===== src/rtl/rs_pkg.sv =====
// Shared definitions for the reservation station and the CDB arbiter:
// entry states, sizes, CDB field positions and small CDB decode helpers.
package rs_pkg;

    localparam int NUM_ENTRIES = 4;
    localparam int SLOT_W      = 2;
    localparam int TAG_W       = SLOT_W + 1;
    localparam int CDB_W       = 16;

    localparam int CDB_DEST_HI = 15;
    localparam int CDB_DEST_LO = 13;
    localparam int CDB_SLOT_HI = 12;
    localparam int CDB_SLOT_LO = 11;
    localparam int CDB_ULA_BIT = 10;
    localparam int CDB_DATA_HI = 9;
    localparam int CDB_DATA_LO = 0;

    localparam logic [CDB_W-1:0] CDB_IDLE = '0;

    typedef enum logic [1:0] {
        ST_FREE  = 2'd0,
        ST_WAIT  = 2'd1,
        ST_READY = 2'd2,
        ST_EXEC  = 2'd3
    } entry_state_t;

    // Only ALU results with a real destination count; ld/sd traffic is ignored.
    function automatic logic cdb_is_result(input logic [CDB_W-1:0] cdb);
        return cdb[CDB_ULA_BIT] && (cdb[CDB_DEST_HI:CDB_DEST_LO] != '0);
    endfunction

    function automatic logic tag_hit(input logic             pend,
                                     input logic [SLOT_W-1:0] tag_slot,
                                     input logic [CDB_W-1:0]  cdb);
        return pend && cdb_is_result(cdb) &&
               (tag_slot == cdb[CDB_SLOT_HI:CDB_SLOT_LO]);
    endfunction

endpackage


===== src/rtl/reservation_station_if.sv =====
// Issue, CDB and ALU dispatch signals of the reservation station.
interface reservation_station_if #(
    parameter int DATA_W = 10
);
    import rs_pkg::*;

    // Issue handshake: a request is taken on a rising edge where
    // issue_valid && issue_ready; issue_ready and issue_slot depend only on
    // registered state, so the requester may look at them before raising valid.
    logic                    issue_valid;
    logic                    issue_ready;
    logic [SLOT_W-1:0]       issue_slot;
    logic                    issue_op;
    logic [2:0]              issue_dest;
    logic [DATA_W-1:0]       issue_vj;
    logic [DATA_W-1:0]       issue_vk;
    logic [TAG_W-1:0]        issue_qj;
    logic [TAG_W-1:0]        issue_qk;

    logic [CDB_W-1:0]        cdb;

    logic                    alu_valid;
    logic                    alu_op;
    logic [DATA_W-1:0]       alu_a;
    logic [DATA_W-1:0]       alu_b;
    logic [2:0]              alu_dest;
    logic [SLOT_W-1:0]       alu_slot;

    logic [NUM_ENTRIES-1:0]  busy_mask;

    modport master (
        output issue_valid, issue_op, issue_dest, issue_vj, issue_vk,
               issue_qj, issue_qk, cdb,
        input  issue_ready, issue_slot, alu_valid, alu_op, alu_a, alu_b,
               alu_dest, alu_slot, busy_mask
    );

    modport slave (
        input  issue_valid, issue_op, issue_dest, issue_vj, issue_vk,
               issue_qj, issue_qk, cdb,
        output issue_ready, issue_slot, alu_valid, alu_op, alu_a, alu_b,
               alu_dest, alu_slot, busy_mask
    );

endinterface


===== src/rtl/rs_find_first.sv =====
// Lowest-index picker: one-hot grant, encoded index and an any-request flag.
module rs_find_first #(
    parameter int N     = 4,
    parameter int IDX_W = 2
) (
    input  logic [N-1:0]     req,
    output logic [N-1:0]     grant,
    output logic [IDX_W-1:0] idx,
    output logic             any
);

    always_comb begin
        grant = '0;
        idx   = '0;
        any   = 1'b0;
        for (int i = 0; i < N; i++) begin
            if (req[i] && !any) begin
                grant[i] = 1'b1;
                idx      = IDX_W'(i);
                any      = 1'b1;
            end
        end
    end

endmodule


===== src/rtl/reservation_station.sv =====
// Four-entry reservation station: tag wakeup from the CDB, same-cycle
// forwarding on issue, one lowest-index dispatch per cycle to the ALU.
module reservation_station #(
    parameter int NUM_ENTRIES = 4,
    parameter int DATA_W      = 10
) (
    input  logic                     clock,
    input  logic                     reset,
    reservation_station_if.slave     rs,
    output logic [2*NUM_ENTRIES-1:0] state_dbg
);
    import rs_pkg::*;

    typedef struct packed {
        logic              op;
        logic [2:0]        dest;
        logic [DATA_W-1:0] vj;
        logic [DATA_W-1:0] vk;
        logic              qj_p;
        logic [SLOT_W-1:0] qj_s;
        logic              qk_p;
        logic [SLOT_W-1:0] qk_s;
    } entry_t;

    entry_state_t            state_q [NUM_ENTRIES];
    entry_state_t            state_d [NUM_ENTRIES];
    entry_t                  ent_q   [NUM_ENTRIES];
    entry_t                  ent_d   [NUM_ENTRIES];

    logic [NUM_ENTRIES-1:0]  free_req, free_oh;
    logic [NUM_ENTRIES-1:0]  ready_req, ready_oh;
    logic [SLOT_W-1:0]       free_idx, ready_idx;
    logic                    free_any, ready_any;
    logic                    do_issue;
    logic                    bcast;
    logic [SLOT_W-1:0]       cdb_slot;
    logic [DATA_W-1:0]       cdb_data;

    logic                    alu_valid_q, alu_op_q;
    logic [DATA_W-1:0]       alu_a_q, alu_b_q;
    logic [2:0]              alu_dest_q;
    logic [SLOT_W-1:0]       alu_slot_q;

    rs_find_first #(.N(NUM_ENTRIES), .IDX_W(SLOT_W)) u_free_pick (
        .req   (free_req),
        .grant (free_oh),
        .idx   (free_idx),
        .any   (free_any)
    );

    rs_find_first #(.N(NUM_ENTRIES), .IDX_W(SLOT_W)) u_ready_pick (
        .req   (ready_req),
        .grant (ready_oh),
        .idx   (ready_idx),
        .any   (ready_any)
    );

    assign do_issue = rs.issue_valid && free_any;
    assign bcast    = cdb_is_result(rs.cdb);
    assign cdb_slot = rs.cdb[CDB_SLOT_HI:CDB_SLOT_LO];
    assign cdb_data = DATA_W'(rs.cdb[CDB_DATA_HI:CDB_DATA_LO]);

    // State register
    always_ff @(posedge clock or negedge reset) begin
        if (!reset) begin
            for (int i = 0; i < NUM_ENTRIES; i++) begin
                state_q[i] <= ST_FREE;
                ent_q[i]   <= '0;
            end
        end else begin
            for (int i = 0; i < NUM_ENTRIES; i++) begin
                state_q[i] <= state_d[i];
                ent_q[i]   <= ent_d[i];
            end
        end
    end

    // Next-state logic
    always_comb begin
        for (int i = 0; i < NUM_ENTRIES; i++) begin
            state_d[i] = state_q[i];
            ent_d[i]   = ent_q[i];
            case (state_q[i])
                ST_FREE: begin
                    if (do_issue && free_oh[i]) begin
                        ent_d[i].op   = rs.issue_op;
                        ent_d[i].dest = rs.issue_dest;
                        ent_d[i].vj   = rs.issue_vj;
                        ent_d[i].vk   = rs.issue_vk;
                        ent_d[i].qj_p = rs.issue_qj[TAG_W-1];
                        ent_d[i].qj_s = rs.issue_qj[SLOT_W-1:0];
                        ent_d[i].qk_p = rs.issue_qk[TAG_W-1];
                        ent_d[i].qk_s = rs.issue_qk[SLOT_W-1:0];
                        state_d[i]    = ST_WAIT;
                    end
                end
                ST_READY: begin
                    if (ready_oh[i]) state_d[i] = ST_EXEC;
                end
                ST_EXEC: begin
                    if (bcast && (cdb_slot == SLOT_W'(i))) state_d[i] = ST_FREE;
                end
                default: ;
            endcase

            // Fresh issues pass through the same capture as waiting entries,
            // which gives same-cycle forwarding and direct entry into READY.
            if (state_d[i] == ST_WAIT) begin
                if (tag_hit(ent_d[i].qj_p, ent_d[i].qj_s, rs.cdb)) begin
                    ent_d[i].vj   = cdb_data;
                    ent_d[i].qj_p = 1'b0;
                end
                if (tag_hit(ent_d[i].qk_p, ent_d[i].qk_s, rs.cdb)) begin
                    ent_d[i].vk   = cdb_data;
                    ent_d[i].qk_p = 1'b0;
                end
                if (!ent_d[i].qj_p && !ent_d[i].qk_p) state_d[i] = ST_READY;
            end
        end
    end

    // Outputs decoded from registered state only
    always_comb begin
        free_req  = '0;
        ready_req = '0;
        state_dbg = '0;
        for (int i = 0; i < NUM_ENTRIES; i++) begin
            free_req[i]          = (state_q[i] == ST_FREE);
            ready_req[i]         = (state_q[i] == ST_READY);
            state_dbg[2*i +: 2]  = state_q[i];
        end
    end

    assign rs.issue_ready = free_any;
    assign rs.issue_slot  = free_idx;
    assign rs.busy_mask   = ~free_req;

    // Dispatch register: data holds when nothing is ready
    always_ff @(posedge clock or negedge reset) begin
        if (!reset) begin
            alu_valid_q <= 1'b0;
            alu_op_q    <= 1'b0;
            alu_a_q     <= '0;
            alu_b_q     <= '0;
            alu_dest_q  <= '0;
            alu_slot_q  <= '0;
        end else begin
            alu_valid_q <= ready_any;
            if (ready_any) begin
                alu_op_q   <= ent_q[ready_idx].op;
                alu_a_q    <= ent_q[ready_idx].vj;
                alu_b_q    <= ent_q[ready_idx].vk;
                alu_dest_q <= ent_q[ready_idx].dest;
                alu_slot_q <= ready_idx;
            end
        end
    end

    assign rs.alu_valid = alu_valid_q;
    assign rs.alu_op    = alu_op_q;
    assign rs.alu_a     = alu_a_q;
    assign rs.alu_b     = alu_b_q;
    assign rs.alu_dest  = alu_dest_q;
    assign rs.alu_slot  = alu_slot_q;

endmodule


===== src/flat_wrapper.sv =====
// flat-port wrapper written by rule: the top's interface ports become plain ports
module reservation_station_flat import rs_pkg::*;
#(
    parameter int NUM_ENTRIES = 4,
    parameter int DATA_W      = 10
)
  (clock, reset, state_dbg, rs_issue_valid, rs_issue_op, rs_issue_dest, rs_issue_vj, rs_issue_vk, rs_issue_qj, rs_issue_qk, rs_cdb, rs_issue_ready, rs_issue_slot, rs_alu_valid, rs_alu_op, rs_alu_a, rs_alu_b, rs_alu_dest, rs_alu_slot, rs_busy_mask);
  reservation_station_if #(.DATA_W(DATA_W)) rs_i ();
  input  logic clock;
  input  logic reset;
  output logic [2*NUM_ENTRIES-1:0] state_dbg;
  input wire logic [$bits(rs_i.issue_valid)-1:0] rs_issue_valid;
  input wire logic [$bits(rs_i.issue_op)-1:0] rs_issue_op;
  input wire logic [$bits(rs_i.issue_dest)-1:0] rs_issue_dest;
  input wire logic [$bits(rs_i.issue_vj)-1:0] rs_issue_vj;
  input wire logic [$bits(rs_i.issue_vk)-1:0] rs_issue_vk;
  input wire logic [$bits(rs_i.issue_qj)-1:0] rs_issue_qj;
  input wire logic [$bits(rs_i.issue_qk)-1:0] rs_issue_qk;
  input wire logic [$bits(rs_i.cdb)-1:0] rs_cdb;
  output wire logic [$bits(rs_i.issue_ready)-1:0] rs_issue_ready;
  output wire logic [$bits(rs_i.issue_slot)-1:0] rs_issue_slot;
  output wire logic [$bits(rs_i.alu_valid)-1:0] rs_alu_valid;
  output wire logic [$bits(rs_i.alu_op)-1:0] rs_alu_op;
  output wire logic [$bits(rs_i.alu_a)-1:0] rs_alu_a;
  output wire logic [$bits(rs_i.alu_b)-1:0] rs_alu_b;
  output wire logic [$bits(rs_i.alu_dest)-1:0] rs_alu_dest;
  output wire logic [$bits(rs_i.alu_slot)-1:0] rs_alu_slot;
  output wire logic [$bits(rs_i.busy_mask)-1:0] rs_busy_mask;
  assign rs_i.issue_valid = rs_issue_valid;
  assign rs_i.issue_op = rs_issue_op;
  assign rs_i.issue_dest = rs_issue_dest;
  assign rs_i.issue_vj = rs_issue_vj;
  assign rs_i.issue_vk = rs_issue_vk;
  assign rs_i.issue_qj = rs_issue_qj;
  assign rs_i.issue_qk = rs_issue_qk;
  assign rs_i.cdb = rs_cdb;
  assign rs_issue_ready = rs_i.issue_ready;
  assign rs_issue_slot = rs_i.issue_slot;
  assign rs_alu_valid = rs_i.alu_valid;
  assign rs_alu_op = rs_i.alu_op;
  assign rs_alu_a = rs_i.alu_a;
  assign rs_alu_b = rs_i.alu_b;
  assign rs_alu_dest = rs_i.alu_dest;
  assign rs_alu_slot = rs_i.alu_slot;
  assign rs_busy_mask = rs_i.busy_mask;
  reservation_station #(.NUM_ENTRIES(NUM_ENTRIES), .DATA_W(DATA_W)) u_core (.clock(clock), .reset(reset), .rs(rs_i), .state_dbg(state_dbg));
endmodule

===== config.mk =====
export PLATFORM = ihp-sg13g2
export DESIGN_NAME = reservation_station_flat
export DESIGN_NICKNAME = d
export VERILOG_FILES = /design/src/rtl/rs_pkg.sv /design/src/rtl/reservation_station_if.sv /design/src/rtl/rs_find_first.sv /design/src/rtl/reservation_station.sv /design/src/flat_wrapper.sv
export SDC_FILE = /design/constraint.sdc
export NUM_CORES = 1
export LEC_CHECK = 0
export BUFFER_PORTS_ARGS = -buffer_cell sg13g2_buf_2
export CAP_MARGIN = 15
export CORE_UTILIZATION = 64
export CTS_CLUSTER_SIZE = 6
export DETAILED_ROUTE_END_ITERATION = 7
export HOLD_SLACK_MARGIN = 0.15
export PLACE_DENSITY = 0.87
export SLEW_MARGIN = 20
export SYNTH_ARGS = -nofsm -noshare
export SYNTH_HDL_FRONTEND = slang
export SYNTH_SLANG_ARGS = --single-unit

===== constraint.sdc =====
create_clock -name clock -period 3.7 [get_ports clock]
set_clock_uncertainty 0.1 [all_clocks]
set_input_delay 0 -clock clock [delete_from_list [all_inputs] [get_ports clock]]
set_output_delay 0 -clock clock [all_outputs]
set_load 0.02 [all_outputs]

After elaboration in Yosys (flattened, before gate mapping)
Index checks and enable logic that the tools add are counted.
W data, S select, Z words.

word-level totals
  word-level logic and storage cells = 215
  input bits = 49
  output and inout port bits = 42
  register bits after elaboration = 155

cells by class
  eq/ne operators = 23
  reduce and logical (&&, ||, !) cells = 60
  $lt $le $gt $ge = 1
  multiplexer cells = 87
  bitwise operators = 2

operator list
  cell                  count
  $mux W26              8
  $mux W21              4
  $mux W10              8
  $bmux W30 S2          1
  $mux W30              2
  $mux W2               24
  $logic_and A1 B1 Y1   36
  $mux W1               36
  $pmux W2 S3           4
  $eq A2 B2 Y1 const B  10
  $eq A2 B2 Y1          8
  $logic_not A1 Y1      14
  $eq A2 B1 Y1 const B  5
  $logic_not A2 Y1      5
  $reduce_and A2 Y1     4
  $not A4 Y4            1
  $ge A3 B3 Y1 const B  1
  $not A2 Y3            1
  $reduce_bool A3 Y1    1

Longest topological paths before layout
Gate-level depths: netlist (run 1).

  depth after elaboration = 23
  gate-level depth with buffers = 12
  gate-level depth less buffers = 8

By module
Synthesis (run 1) repeated with hierarchy kept, for this count alone.

unflattened totals
  cells, all modules = 676
  area, all modules = 15242.5 um2

by module, submodules not included
  module               times used  sequential area each (um2)  cells an instance  area each (um2)
  reservation_station  1           7593.3                      652                15035.7
  rs_find_first        2           0.0                         12                 103.4

Least setup slack after synthesis (run 1)
No wires, ideal clock.

  path kind = register to register
  start = register u_core.state_q, in the netlist u_core.state_dbg[1]
  end = register u_core.ent_q[46] (netlist name)
  library setup time = 119 ps
  buffers on the path = 3
  cell stages (with the launch flop) = 12
  clock period less this slack = 1780 ps
  setup slack = 1920 ps
  arrival time = 1561 ps
  required time = 3481 ps
  cells stage by stage = dfrbpq_1 buf_8 nor2_2 inv_4 nand4_1 buf_4 mux2_1 xnor2_1 nor4_2 buf_8 mux2_1 a21o_1

RTL lines
  item                              line                       text
  start: declaration                reservation_station.sv:25  entry_state_t state_q [NUM_ENTRIES];
  start signal: indexed assignment  reservation_station.sv:72  state_q[i] <= state_d[i];
  end signal: indexed assignment    reservation_station.sv:73  ent_q[i] <= ent_d[i];
  end: declaration                  reservation_station.sv:27  entry_t ent_q [NUM_ENTRIES];

Worst setup path after layout (run 1)
  start = register u_core.state_q, in the netlist u_core.state_dbg[1]
  end = register u_core.ent_q[55] (netlist name)

between the ends
  word-level cells in the longest chain between the ends = 19
  elaborated cells between the ends (all ways) = 33
  those cells by class = 3 x eq/ne; 15 x mux; 15 x reduce/logical

RTL lines
  item                                                 line                        text
  $logic_not A2 Y1                                     reservation_station.sv:128  free_req[i] = (state_q[i] == ST_FREE);
  $mux W1                                              rs_find_first.sv:17         if (req[i] && !any) begin
  $logic_not A1 Y1                                     rs_find_first.sv:17
  $logic_and A1 B1 Y1                                  rs_find_first.sv:17
  $mux W1                                              rs_find_first.sv:17
  $logic_not A1 Y1                                     rs_find_first.sv:17
  $logic_and A1 B1 Y1                                  rs_find_first.sv:17
  $mux W1                                              rs_find_first.sv:17
  (+3 left out)                                        n/a
  $logic_and A1 B1 Y1                                  reservation_station.sv:58   assign do_issue = rs.issue_valid && free_any;
  $logic_and A1 B1 Y1                                  reservation_station.sv:85   if (do_issue && free_oh[i]) begin
  $mux W26                                             reservation_station.sv:85
  $mux W26                                             reservation_station.sv:83   case (state_q[i])
  $eq A2 B2 Y1 or $logic_and A1 B1 Y1 (tied branches)  rs_pkg.sv:36, rs_pkg.sv:35
  $logic_and A1 B1 Y1                                  rs_pkg.sv:35                return pend && cdb_is_result(cdb) &&
  $mux W10                                             reservation_station.sv:109  if (tag_hit(ent_d[i].qj_p, ent_d[i].qj_s, rs.cdb)) begin
  $mux W21 (*)                                         reservation_station.sv:108  if (state_d[i] == ST_WAIT) begin

Every way passes the cells marked *; elsewhere a longest branch is shown, timed or not.
A chain may end at the register's enable or synchronous reset.

==> out/metrics.cfg, run 1 <==
[yosys]
seq_area_frac_synth = 0.5043
synth_warnings = 1
yosysUniqueCellTypes = 36
yosys_most_used_dff = dfrbpq_1
syn_inst = 787
synth_seq_cells = 155
synth_top_cell_area_share = 0.5043
synth_nets = 836
synth_largest_area_cell = dfrbpq_1
synth_area_um2 = 15060
synth_area_per_cell_um2 = 19.13
synth_area_leaders = dfrbpq_1, mux2_1, a21oi_1, a21o_1, nand2_1

[timing]
drv_slew = 0
max_freq_ghz = 0.3328
slew_headroom = 0.6631
rsz0062_at_grt = no
finalSetupTns_ns = 0
post-route-period-util = 0.8121
setup_viol = 0
worst_slew_pin_slew_ns = 0.8447
fin_crit_ns = 3.005
drv_fanout = 1
hold_violations = 0

[min_path]
hold_path_startpoint = rs_issue_qj[0]
whs_endpoint = u_core.ent_q[3]
whs_path_depth = 3
hold_class = in2reg

[global_routing]
grt_pass1_vias = 7568
grt.overflow.total = 0
antenna_found_initial = 0
grt_pass1_wl_mm = 57.79
grtUsageTotal = 0.1427
grt_max_degree = 17

[placement]
port_buffers = 90
dp.final_hpwl_mm = 23.42
gp_congestion = 0.4920

[clocking]
clkLatencyLatePin_ns = 0.37
cts_hold_buf = 93
cts_tree = done
cts.path.max_buffers = 3
clk_pin_slew_ns = 0.03
cts_setup_buffers = 0
htree_num_levels = 5
cts-root-buf = buf_8
cts_buffers = 49
cts_resized = 0
cts_sinks = 155

[setup_path]
path_cells = nor2_2 > inv_4 > nand4_1 > buf_1 > buf_1 > mux2_1 > nand2_1 > nor4_2 > mux2_1 > dlygate4sd3_1 > a21o_1 > dlygate4sd3_1
r2r-end = u_core.ent_q[55]
crit_fanout = 8
reg2reg_depth = 12
cpMaxStageDelayCell = dlygate4sd3_1
critical_path_required_ns = 3.85
cp.arrival_ns = 3.16
r2r_start = u_core.state_dbg[1]
cp-start-kind = flop
max_stage_delay_ns = 0.38
cp-end-kind = flop
r2r_slack_ns = 0.70
path_class = reg2reg

[drt]
drtIter0Drc = 775
wl_mm = 37.55
firstDrtPassIters = 5
drc = 0
post_drt_wl_per_cell_um = 36.28
vias = 7607
ant_nets = 0
vias_per_cell = 7.350

[floorplanning]
dieHeight_um = 188.4
core_area_um2 = 23150
tap_cells = 0
pin_count = 91
dieArea_um2 = 35490
rows = 40
initial_core_util = 0.6503
dieWidth_um = 188.4

[power_and_ir_drop]
p_leak_nw = 460.2
ir_worst_vdd_uv = 4176
p_per_area_nw_per_um2 = 421.1
finalPower_mw = 7.946

[layout]
n_fill_cell = 726
n_antenna_cell = 0
multi_input_area_um2 = 6737
seq_area_um2 = 7593
mostFrequentLayoutCell = mux2_1
layout-drive-gt1-share = 0.1527
area_growth_pct = 25.33
nets = 1081
layout_common_cells = mux2_1, dfrbpq_1, dlygate4sd3_1, buf_2, buf_1

[status]
status = finished, violations left
violations = max-fanout violations

[job]
maxCapViolCount = 0

[how the worst max path moves through the flow]
stage / cells after the start / startpoint / endpoint / slack (ns)
6_report: 12 / u_core.state_dbg[1] / u_core.ent_q[55] / 0.70
5_1_grt: 12 / u_core.state_dbg[1] / u_core.ent_q[55] / 0.58
4_1_cts: 12 / u_core.state_dbg[1] / u_core.ent_q[55] / 0.84
3_5_place_dp: 11 / u_core.state_dbg[1] / u_core.ent_q[38] / 1.29
2_1_floorplan: 11 / u_core.state_dbg[1] / u_core.ent_q[46] / 1.92
3_3_place_gp: 11 / u_core.state_dbg[1] / u_core.ent_q[52] / 1.39
[state kept, by name, indices dropped and copies added (netlist names)]
signal	cells
u_core.rs.alu_op	1
u_core.rs.alu_valid	1
u_core.rs.alu_b	10
u_core.state_dbg	8
u_core.rs.alu_a	10
u_core.rs.alu_dest	3
u_core.ent_q	120
u_core.rs.alu_slot	2
[synth_stat cells (13+ instances only)]
cell        n
nor2_1     43
mux2_1    159
dfrbpq_1  155
nand2_1    62
nor2b_1    21
a21o_1     42
buf_1      46
a21oi_1    61
o21ai_1    17
inv_1      13
and2_1     32
a221oi_1   29
[per-stage QoR]
step / hold WS [ns] / instance area (µm²) / setup slack, ns / util / cells
CTS: 0.1503 / 18870 / 0.8379 / 0.8150 / 1035
global placement: 0.1139 / 15820 / 1.393 / 0.6833 / 888
finish: 0.1730 / 18870 / 0.6952 / 0.8150 / 1035
global route: 0.1591 / 18870 / 0.5821 / 0.8150 / 1035
floorplan: -0.002992 / 15060 / 1.920 / - / 787
detailed placement: 0.1165 / 15820 / 1.286 / 0.6833 / 888
[critical path: cells and delay by family, from the launching register on]
family          cells  cell delay [ns]
mux                 2             0.43
buf+inv             5             1.27
simple gates        4             0.74
flops               1             0.25
compound gates      1             0.11
[cells by family (layout without fill, tap and decap cells)]
kind of cell	count (synthesis)	count (layout)	synth area share
and+or+nand+nor	221	221	0.1285
AOI/OAI and AO/OA	156	156	0.1154
muxes	160	160	0.1929
buffers and inverters	84	332	0.04821
DFF	155	155	0.5043
xor gates and xnor gates	11	11	0.01061
[routing by layer]
layer | share of wire | routed length (µm) | GRT usage | up-vias
Metal5 | 0.0028 | 107 | 0 | -
Metal3 | 0.41 | 15430 | 0.2024 | 524
Metal2 | 0.49 | 18390 | 0.3713 | 3670
Metal1 | - | - | - | 3398
Metal4 | 0.096 | 3617 | 0.01897 | 15
[cell type report]
type	instances	area share
sequential	155	0.4024
inverter	15	0.004712
multi-input combinational	548	0.3570
clock buffer	49	0.07971
clock inverter	5	0.001442
timing repair buffer	263	0.1547
[power breakdown]
part	switching, mW	total [mW]	internal [mW]
clock network	0.596	1.88	1.29
logic	1.33	2.47	1.14
registers	0.281	3.59	3.31
Note: power is estimated with default switching activity, not from simulation.
==> inputs of run 2 (changes only) <==
--- a/config.mk
+++ b/config.mk
@@ -5,13 +5,14 @@
 export SDC_FILE = /design/constraint.sdc
 export NUM_CORES = 1
 export LEC_CHECK = 0
+export ABC_AREA = 1
 export BUFFER_PORTS_ARGS = -buffer_cell sg13g2_buf_2
 export CAP_MARGIN = 15
-export CORE_UTILIZATION = 64
+export CORE_UTILIZATION = 59
 export CTS_CLUSTER_SIZE = 6
 export DETAILED_ROUTE_END_ITERATION = 7
 export HOLD_SLACK_MARGIN = 0.15
-export PLACE_DENSITY = 0.87
+export PLACE_DENSITY = 0.81
 export SLEW_MARGIN = 20
 export SYNTH_ARGS = -nofsm -noshare
 export SYNTH_HDL_FRONTEND = slang
==> constraint.sdc (replaced) <==
create_clock -name clock -period 3.05 [get_ports clock]
set_clock_uncertainty 0.1 [all_clocks]
set_input_delay 0 -clock clock [delete_from_list [all_inputs] [get_ports clock]]
set_output_delay 0 -clock clock [all_outputs]
set_load 0.02 [all_outputs]
==> out/metrics.cfg, run 2 <==
[global_routing]
grtUsageTotal = 0.1365  ; -0.006109
antenna_found_initial = 0  ; unchanged
grt_pass1_wl_mm = 60.73  ; +5.1%
grt_pass1_vias = 8612  ; +14%
grt_max_degree = 17  ; unchanged
grt.overflow.total = 0  ; unchanged

[yosys]
synth_nets = 1167  ; +40%
synth_seq_cells = 155  ; unchanged
seq_area_frac_synth = 0.4936  ; -0.01072
synthMostInstantiatedCell = nand2_1
synth_area_leaders = dfrbpq_1, nand2_1, nand3_1, o21ai_1, nor2_1
yosys_most_used_dff = dfrbpq_1
synth_top_cell_area_share = 0.4936  ; -0.01072
synth_area_per_cell_um2 = 13.76  ; -28%
synth_largest_area_cell = dfrbpq_1
syn_inst = 1118  ; +42%
synth_common_cells = nand2_1, dfrbpq_1, nor2_1
yosysUniqueCellTypes = 27  ; -25%
synth_area_um2 = 15380  ; +2.2%
synth_warnings = 1  ; unchanged

[power_and_ir_drop]
combPwrFrac = 0.340  ; +0.029
swShare = 0.3068  ; +0.02885
p_per_area_nw_per_um2 = 511.8  ; +22%
switchingPower_mw = 3.132  ; +42%
ir_worst_vdd_uv = 6376  ; +53%
p_int_mw = 7.076  ; +23%
p_leak_nw = 521.8  ; +13%
pwr-share-seq = 0.437  ; -0.015
pwr-share-clk = 0.223  ; -0.014

[layout]
regMostFlops = u_core.ent_q
area_growth_pct = 29.67
n_fill_cell = 1028  ; +42%
layout_common_cells = nand2_1, dfrbpq_1, dlygate4sd3_1, nor2_1, inv_1
n_antenna_cell = 0  ; unchanged
largest_reg_flops = 120  ; unchanged
fin_cells = 1426  ; +38%
layout-drive-gt1-share = 0.1164  ; -0.03625
nets = 1472  ; +36%
mostFrequentLayoutCell = nand2_1

[setup_path]
r2r_start = u_core.state_dbg[0]
cp-start-kind = flop
crit_cells = 14  ; +2
r2r_slack_ns = 0.21  ; -0.48 ns
reg2reg_depth = 14  ; +2
cpMaxStageDelayCell = dlygate4sd3_1
path_buf_inv = 4  ; -1
r2r-end = u_core.ent_q[41]
cp_top_family = simple AND/OR/NAND/NOR gates
critical_path_required_ns = 3.20  ; -0.65 ns
max_stage_delay_ns = 0.41  ; +0.03 ns
path_class = reg2reg
cp.arrival_ns = 2.99  ; -0.17 ns
cp-endpoint = u_core.ent_q[41]
crit_fanout = 8  ; unchanged
crit_start = u_core.state_dbg[0]
cp-end-kind = flop
path_cells = nor2_2 > nor2_2 > nand3_1 > inv_1 > nand2_1 > dlygate4sd3_1 > nand2_1 > nor2_1 > nor3_1 > nand3_1 > buf_2 > buf_1 > nand3_1 > nand2_1

[floorplanning]
core_area_um2 = 25530  ; +10%
dieArea_um2 = 38600  ; +8.8%
dieWidth_um = 196.5  ; +4.3%
rows = 42  ; +5.0%
tap_cells = 0  ; unchanged
pin_count = 91  ; unchanged
dieHeight_um = 196.5  ; +4.3%
initial_core_util = 0.6026  ; -0.04775

[timing]
worst_slew_pin_slew_ns = 0.3988  ; -0.4459 ns
fin_crit_ns = 2.837  ; -0.1676 ns
hold_violations = 0  ; unchanged
drv_slew = 0  ; unchanged
setup_viol = 0  ; unchanged
holdWs_ns = 0.1632  ; -0.009814 ns
post-route-period-util = 0.9302  ; +0.1181
rsz0062_at_grt = no
drv_fanout = 1  ; unchanged
max_freq_ghz = 0.3525  ; +5.9%
slew_headroom = 0.8409  ; +0.1778
finalSetupTns_ns = 0  ; unchanged

[clocking]
cts.path.max_buffers = 3  ; unchanged
clk_pin_slew_ns = 0.03  ; about the same
htree_num_levels = 5  ; unchanged
clkLatencyLatePin_ns = 0.37  ; about the same
cts_sinks = 155  ; unchanged
cts_tree = done
cts_buffers = 49  ; unchanged
cts-root-buf = buf_8

[min_path]
hold_class = in2reg

[placement]
dp.final_hpwl_mm = 25.90  ; +11%
placedCellCount = 1245  ; +40%
port_buffers = 90  ; unchanged
gp_congestion = 0.5236  ; +6.4%

[drt]
ant_nets = 0  ; unchanged
wl_mm = 39.28  ; +4.6%
vias = 8977  ; +18%
drc = 0  ; unchanged
post_drt_wl_per_cell_um = 27.54  ; -24%
drtIter0Drc = 809  ; +4.4%
firstDrtPassIters = 4  ; -1
vias_per_cell = 6.295  ; -14%

[status]
violations = max-fanout violations
status = finished, violations left

[job]
maxCapViolCount = 0  ; unchanged

[run 2: cell types whose count changed after synthesis, sizes merged, moves of 16 or more]
cell / change
a21o: -41
a21oi: -18
and2: -28
inv: +99
mux2: -160
nand2: +247
nand2b: +28
nand3: +99
nor2: +80
nor2b: -16
o21ai: +85
[run 2: layer usage]
| metal | up-vias | global-route usage | routed length (µm) |
|---|---|---|---|
| Metal5 | - | 0 | 43 |
| Metal2 | 4135 | 0.3508 | 19380 |
| Metal1 | 4323 | - | - |
| Metal4 | 10 | 0.009534 | 3195 |
| Metal3 | 509 | 0.2033 | 16660 |
[run 2: kinds of logic (layout without fill, tap and decap cells)]
family	count (synthesis)	after routing	synth area share
AOI/OAI and AO/OA	166	166	0.1063
DFF	155	155	0.4936
buffers and inverters	179	487	0.07974
xor gates and xnor gates	5	5	0.004718
and+or+nand+nor	613	613	0.3156
[run 2: worst register-to-register path, stage delays in order (launching register included)]
cell	delay (ns)
dfrbpq_1	0.23
nor2_2	0.12
nor2_2	0.10
nand3_1	0.27
inv_1	0.24
nand2_1	0.12
dlygate4sd3_1	0.41
nand2_1	0.04
nor2_1	0.04
nor3_1	0.17
nand3_1	0.38
buf_2	0.21
buf_1	0.15
nand3_1	0.06
nand2_1	0.06
[run 2: worst min-delay path by stage]
stage | startpoint | end | cells after the start | slack (ns)
4_1_cts | rs_issue_qj[1] | u_core.ent_q[94] | 4 | 0.16
3_5_place_dp | rs_issue_op | u_core.ent_q[89] | 3 | 0.08
5_1_grt | reset | u_core.ent_q[90] | 2 | 0.18
2_1_floorplan | reset | u_core.ent_q[0] | 0 | -0.003
6_report | rs_issue_vj[6] | u_core.ent_q[52] | 4 | 0.16
3_3_place_gp | rs_issue_dest[0] | u_core.ent_q[86] | 3 | 0.07
[run 2: power groups by stage]
stage                     Clock [mW]  Combinational (mW)  Sequential [mW]
final                           2.28                3.47             4.46
after global routing            2.37                3.81             4.52
after CTS                       2.25                3.33             4.43
after detailed placement           0                2.99             4.45
after global placement             0                2.92             4.43
after floorplan                    0                1.98             4.48
[run 2: what timing repair did]
| action | CTS | global route |
|---|---|---|
| hold buffers | 125 | 0 |
| gates resized for setup | 0 | 2 |
| endpoints found under the setup margin | 0 | 11 |
| setup buffers | 0 | 2 |
| hold endpoints to repair | 158 | 0 |
[run 2: metrics by stage]
step	utilization	worst slack (ns)	total power [mW]	instance area, µm²
after global routing	0.7813	0.02820	10.70	19950
after CTS	0.7805	0.05387	10.01	19930
after detailed placement	0.6406	0.7073	7.438	16350
after global placement	0.6406	0.8610	7.349	16350
after floorplan	-	1.482	6.461	15380
final	0.7813	0.2128	10.21	19950
[run 2: area by class of cell]
class,count,area [µm²],share of cell area
Multi-Input combinational cell,784,6563,0.3290
Timing Repair Buffer,319,3625,0.1818
Clock inverter,5,27.22,0.001365
Sequential cell,155,7593,0.3807
Clock buffer,49,1504,0.07541
Inverter,114,633.2,0.03175
==> inputs of run 3 (changes only) <==
--- a/config.mk
+++ b/config.mk
@@ -8,12 +8,14 @@
 export ABC_AREA = 1
 export BUFFER_PORTS_ARGS = -buffer_cell sg13g2_buf_2
 export CAP_MARGIN = 15
-export CORE_UTILIZATION = 59
+export CORE_UTILIZATION = 61
+export CTS_CLUSTER_DIAMETER = 100
 export CTS_CLUSTER_SIZE = 6
 export DETAILED_ROUTE_END_ITERATION = 7
 export HOLD_SLACK_MARGIN = 0.15
-export PLACE_DENSITY = 0.81
+export PLACE_DENSITY = 0.82
 export SLEW_MARGIN = 20
 export SYNTH_ARGS = -nofsm -noshare
 export SYNTH_HDL_FRONTEND = slang
+export SYNTH_HIERARCHICAL = 1
 export SYNTH_SLANG_ARGS = --single-unit
==> out/metrics.cfg, run 3 <==
[setup_path]
r2r-end = u_core/ent_q[84]
cp-end-kind = flop
cp.arrival_ns = 3.11  ; +0.12 ns
crit_fanout = 8  ; unchanged
reg2reg_depth = 17  ; +3
cp-start-kind = flop
r2r_slack_ns = 0.11  ; -0.11 ns
r2r_start = u_core/state_dbg[2]
critical_path_required_ns = 3.21  ; about the same
path_class = reg2reg

[yosys]
synth_area_um2 = 17620  ; +15%
synth_area_leaders = dfrbpq_1, nand2_1, nand3_1, nand4_1, nand2_2
synth_area_per_cell_um2 = 13.78  ; +0.14%
synth_seq_cells = 155  ; unchanged
synth_common_cells = nand2_1, nand3_1, dfrbpq_1
yosysUniqueCellTypes = 26  ; -3.7%
yosys_most_used_dff = dfrbpq_1
synth_warnings = 6  ; +5
synthMostInstantiatedCell = nand2_1
synth_nets = 1328  ; +14%
synth_largest_area_cell = dfrbpq_1
seq_area_frac_synth = 0.4309  ; -0.06271
syn_inst = 1279  ; +14%
synth_top_cell_area_share = 0.4309  ; -0.06271

[drt]
vias = 9698  ; +8.0%
drtIter0Drc = 858  ; +6.1%
vias_per_cell = 6.380  ; +1.4%
firstDrtPassIters = 5  ; +1
drc = 0  ; unchanged
wl_mm = 40.98  ; +4.3%
ant_nets = 0  ; unchanged
post_drt_wl_per_cell_um = 26.96  ; -2.1%

[layout]
mostFrequentLayoutCell = nand2_1
fin_area_um2 = 20810  ; +4.3%
nets = 1566  ; +6.4%
largest_reg_flops = 120  ; unchanged
layout_common_cells = nand2_1, nand3_1, dfrbpq_1, buf_1, buf_2
layout-drive-gt1-share = 0.1645  ; +0.04806
n_antenna_cell = 0  ; unchanged
regMostFlops = u_core/ent_q
area_growth_pct = 18.08

[job]
maxCapViolCount = 0  ; unchanged

[clocking]
clk_pin_slew_ns = 0.03  ; about the same
cts_sinks = 155  ; unchanged
cts_buffers = 49  ; unchanged
cts.path.max_buffers = 3  ; unchanged
cts_tree = done
htree_num_levels = 5  ; unchanged
clkLatencyLatePin_ns = 0.38  ; about the same
cts-root-buf = buf_8

[placement]
dp_slack_ns = 0.4084  ; -0.2989 ns
port_buffers = 90  ; unchanged
placed_area_um2 = 18100  ; +11%
dp.final_hpwl_mm = 30.56  ; +18%
gp_congestion = 0.5278  ; +0.80%

[timing]
finalSetupTns_ns = 0  ; unchanged
worst_slack_ns = 0.1075  ; -0.1053 ns
holdWs_ns = 0.1700  ; +0.006892 ns
hold_violations = 0  ; unchanged
slew_headroom = 0.8298  ; -0.01118
post-route-period-util = 0.9647  ; +0.03452
drv_slew = 0  ; unchanged
rsz0062_at_grt = no
fin_crit_ns = 2.942  ; +0.1053 ns
setup_viol = 0  ; unchanged
max_freq_ghz = 0.3399  ; -3.6%
worst_slew_pin_slew_ns = 0.4268  ; +0.02803 ns
drv_fanout = 1  ; unchanged

[status]
status = finished, violations left
violations = max-fanout violations

[floorplanning]
dieHeight_um = 205.0  ; +4.3%
tap_cells = 0  ; unchanged
rows = 44  ; +4.8%
pin_count = 91  ; unchanged
dieArea_um2 = 42010  ; +8.8%
core_area_um2 = 28180  ; +10%
initial_core_util = 0.6253  ; +0.02273
dieWidth_um = 205.0  ; +4.3%

[global_routing]
grtUsageTotal = 0.1294  ; -0.007164
grt_pass1_vias = 9122  ; +5.9%
grt_pass1_wl_mm = 62.83  ; +3.4%
grt.overflow.total = 0  ; unchanged
grt_max_degree = 17  ; unchanged
antenna_found_initial = 0  ; unchanged

[power_and_ir_drop]
ir_worst_vdd_uv = 9286  ; +46%
p_per_area_nw_per_um2 = 494.0  ; -3.5%
p_leak_nw = 626.2  ; +20%

[min_path]
hold_class = in2async

==> run 3: how the worst max path moves through the flow <==
stage / from / end / slack [ns]
6_report: u_core/state_dbg[2] / u_core/ent_q[84] / 0.11
3_5_place_dp: u_core/state_dbg[2] / u_core/ent_q[51] / 0.41
5_1_grt: u_core/state_dbg[2] / u_core/ent_q[84] / 0.0004
3_3_place_gp: u_core/state_dbg[2] / u_core/ent_q[51] / 0.54
2_1_floorplan: u_core/state_dbg[2] / u_core/ent_q[15] / 1.14
4_1_cts: u_core/state_dbg[2] / u_core/ent_q[84] / 0.1
==> run 3: kinds of logic after synthesis <==
group | count (synthesis) | share of synthesized area
buf+inv | 193 | 0.1008
mux | 11 | 0.01133
simple gates | 792 | 0.3885
compound gates | 128 | 0.06845
flops | 155 | 0.4309
==> run 3: timing repair <==
| action | 4_1_cts | 5_1_grt |
|---|---|---|
| gates resized for setup | 0 | 4 |
| hold buffers | 64 | 7 |
| setup buffers | 0 | 0 |
| hold endpoints to repair | 164 | 9 |
| setup endpoints to repair | 0 | 2 |
==> run 3: worst max-delay path: stages (launching register included) <==
cell and delay, ns:
dfrbpq_1 0.21, nor2_2 0.17, nor2_2 0.09, nand3b_1 0.07, nand2_2 0.11, nor2b_2 0.08, buf_1 0.17, nand3_1 0.21
dlygate4sd3_1 0.46, nand2_1 0.07, a21oi_2 0.10, nand3_1 0.13, buf_1 0.17, buf_1 0.17, nand2_1 0.07, nand2_1 0.04
dlygate4sd3_1 0.38, nand2_1 0.04
==> run 3: where the power goes <==
group	switching (mW)	internal (mW)	total [mW]
Sequential	0.336	4.11	4.45
Combinational	2.23	1.33	3.56
Clock	0.712	1.56	2.27
Total	3.28	7.00	10.3
==> run 3: per-stage QoR <==
stage,utilization,std cells,total power [mW]
floorplan,-,1279,6.888
global placement,0.6424,1395,7.719
detailed placement,0.6424,1395,7.841
CTS,0.7338,1513,10.20
global route,0.7383,1520,10.79
finish,0.7383,1520,10.28
==> run 3: layout make-up <==
cell class	count	area, µm²
Multi-Input combinational cell	931	8266
Sequential cell	155	7593
Fill cell	1242	7374
Timing Repair Buffer	296	2959
Clock buffer	49	1504
Inverter	84	457.2
Clock inverter	5	27.22
==> run 3: routing by layer <==
metal | up-vias | track usage | routed length, µm
Metal4 | 14 | 0.008586 | 2855
Metal1 | 4797 | - | -
Metal3 | 452 | 0.1991 | 18070
Metal2 | 4435 | 0.3240 | 20010
Metal5 | - | 0 | 45
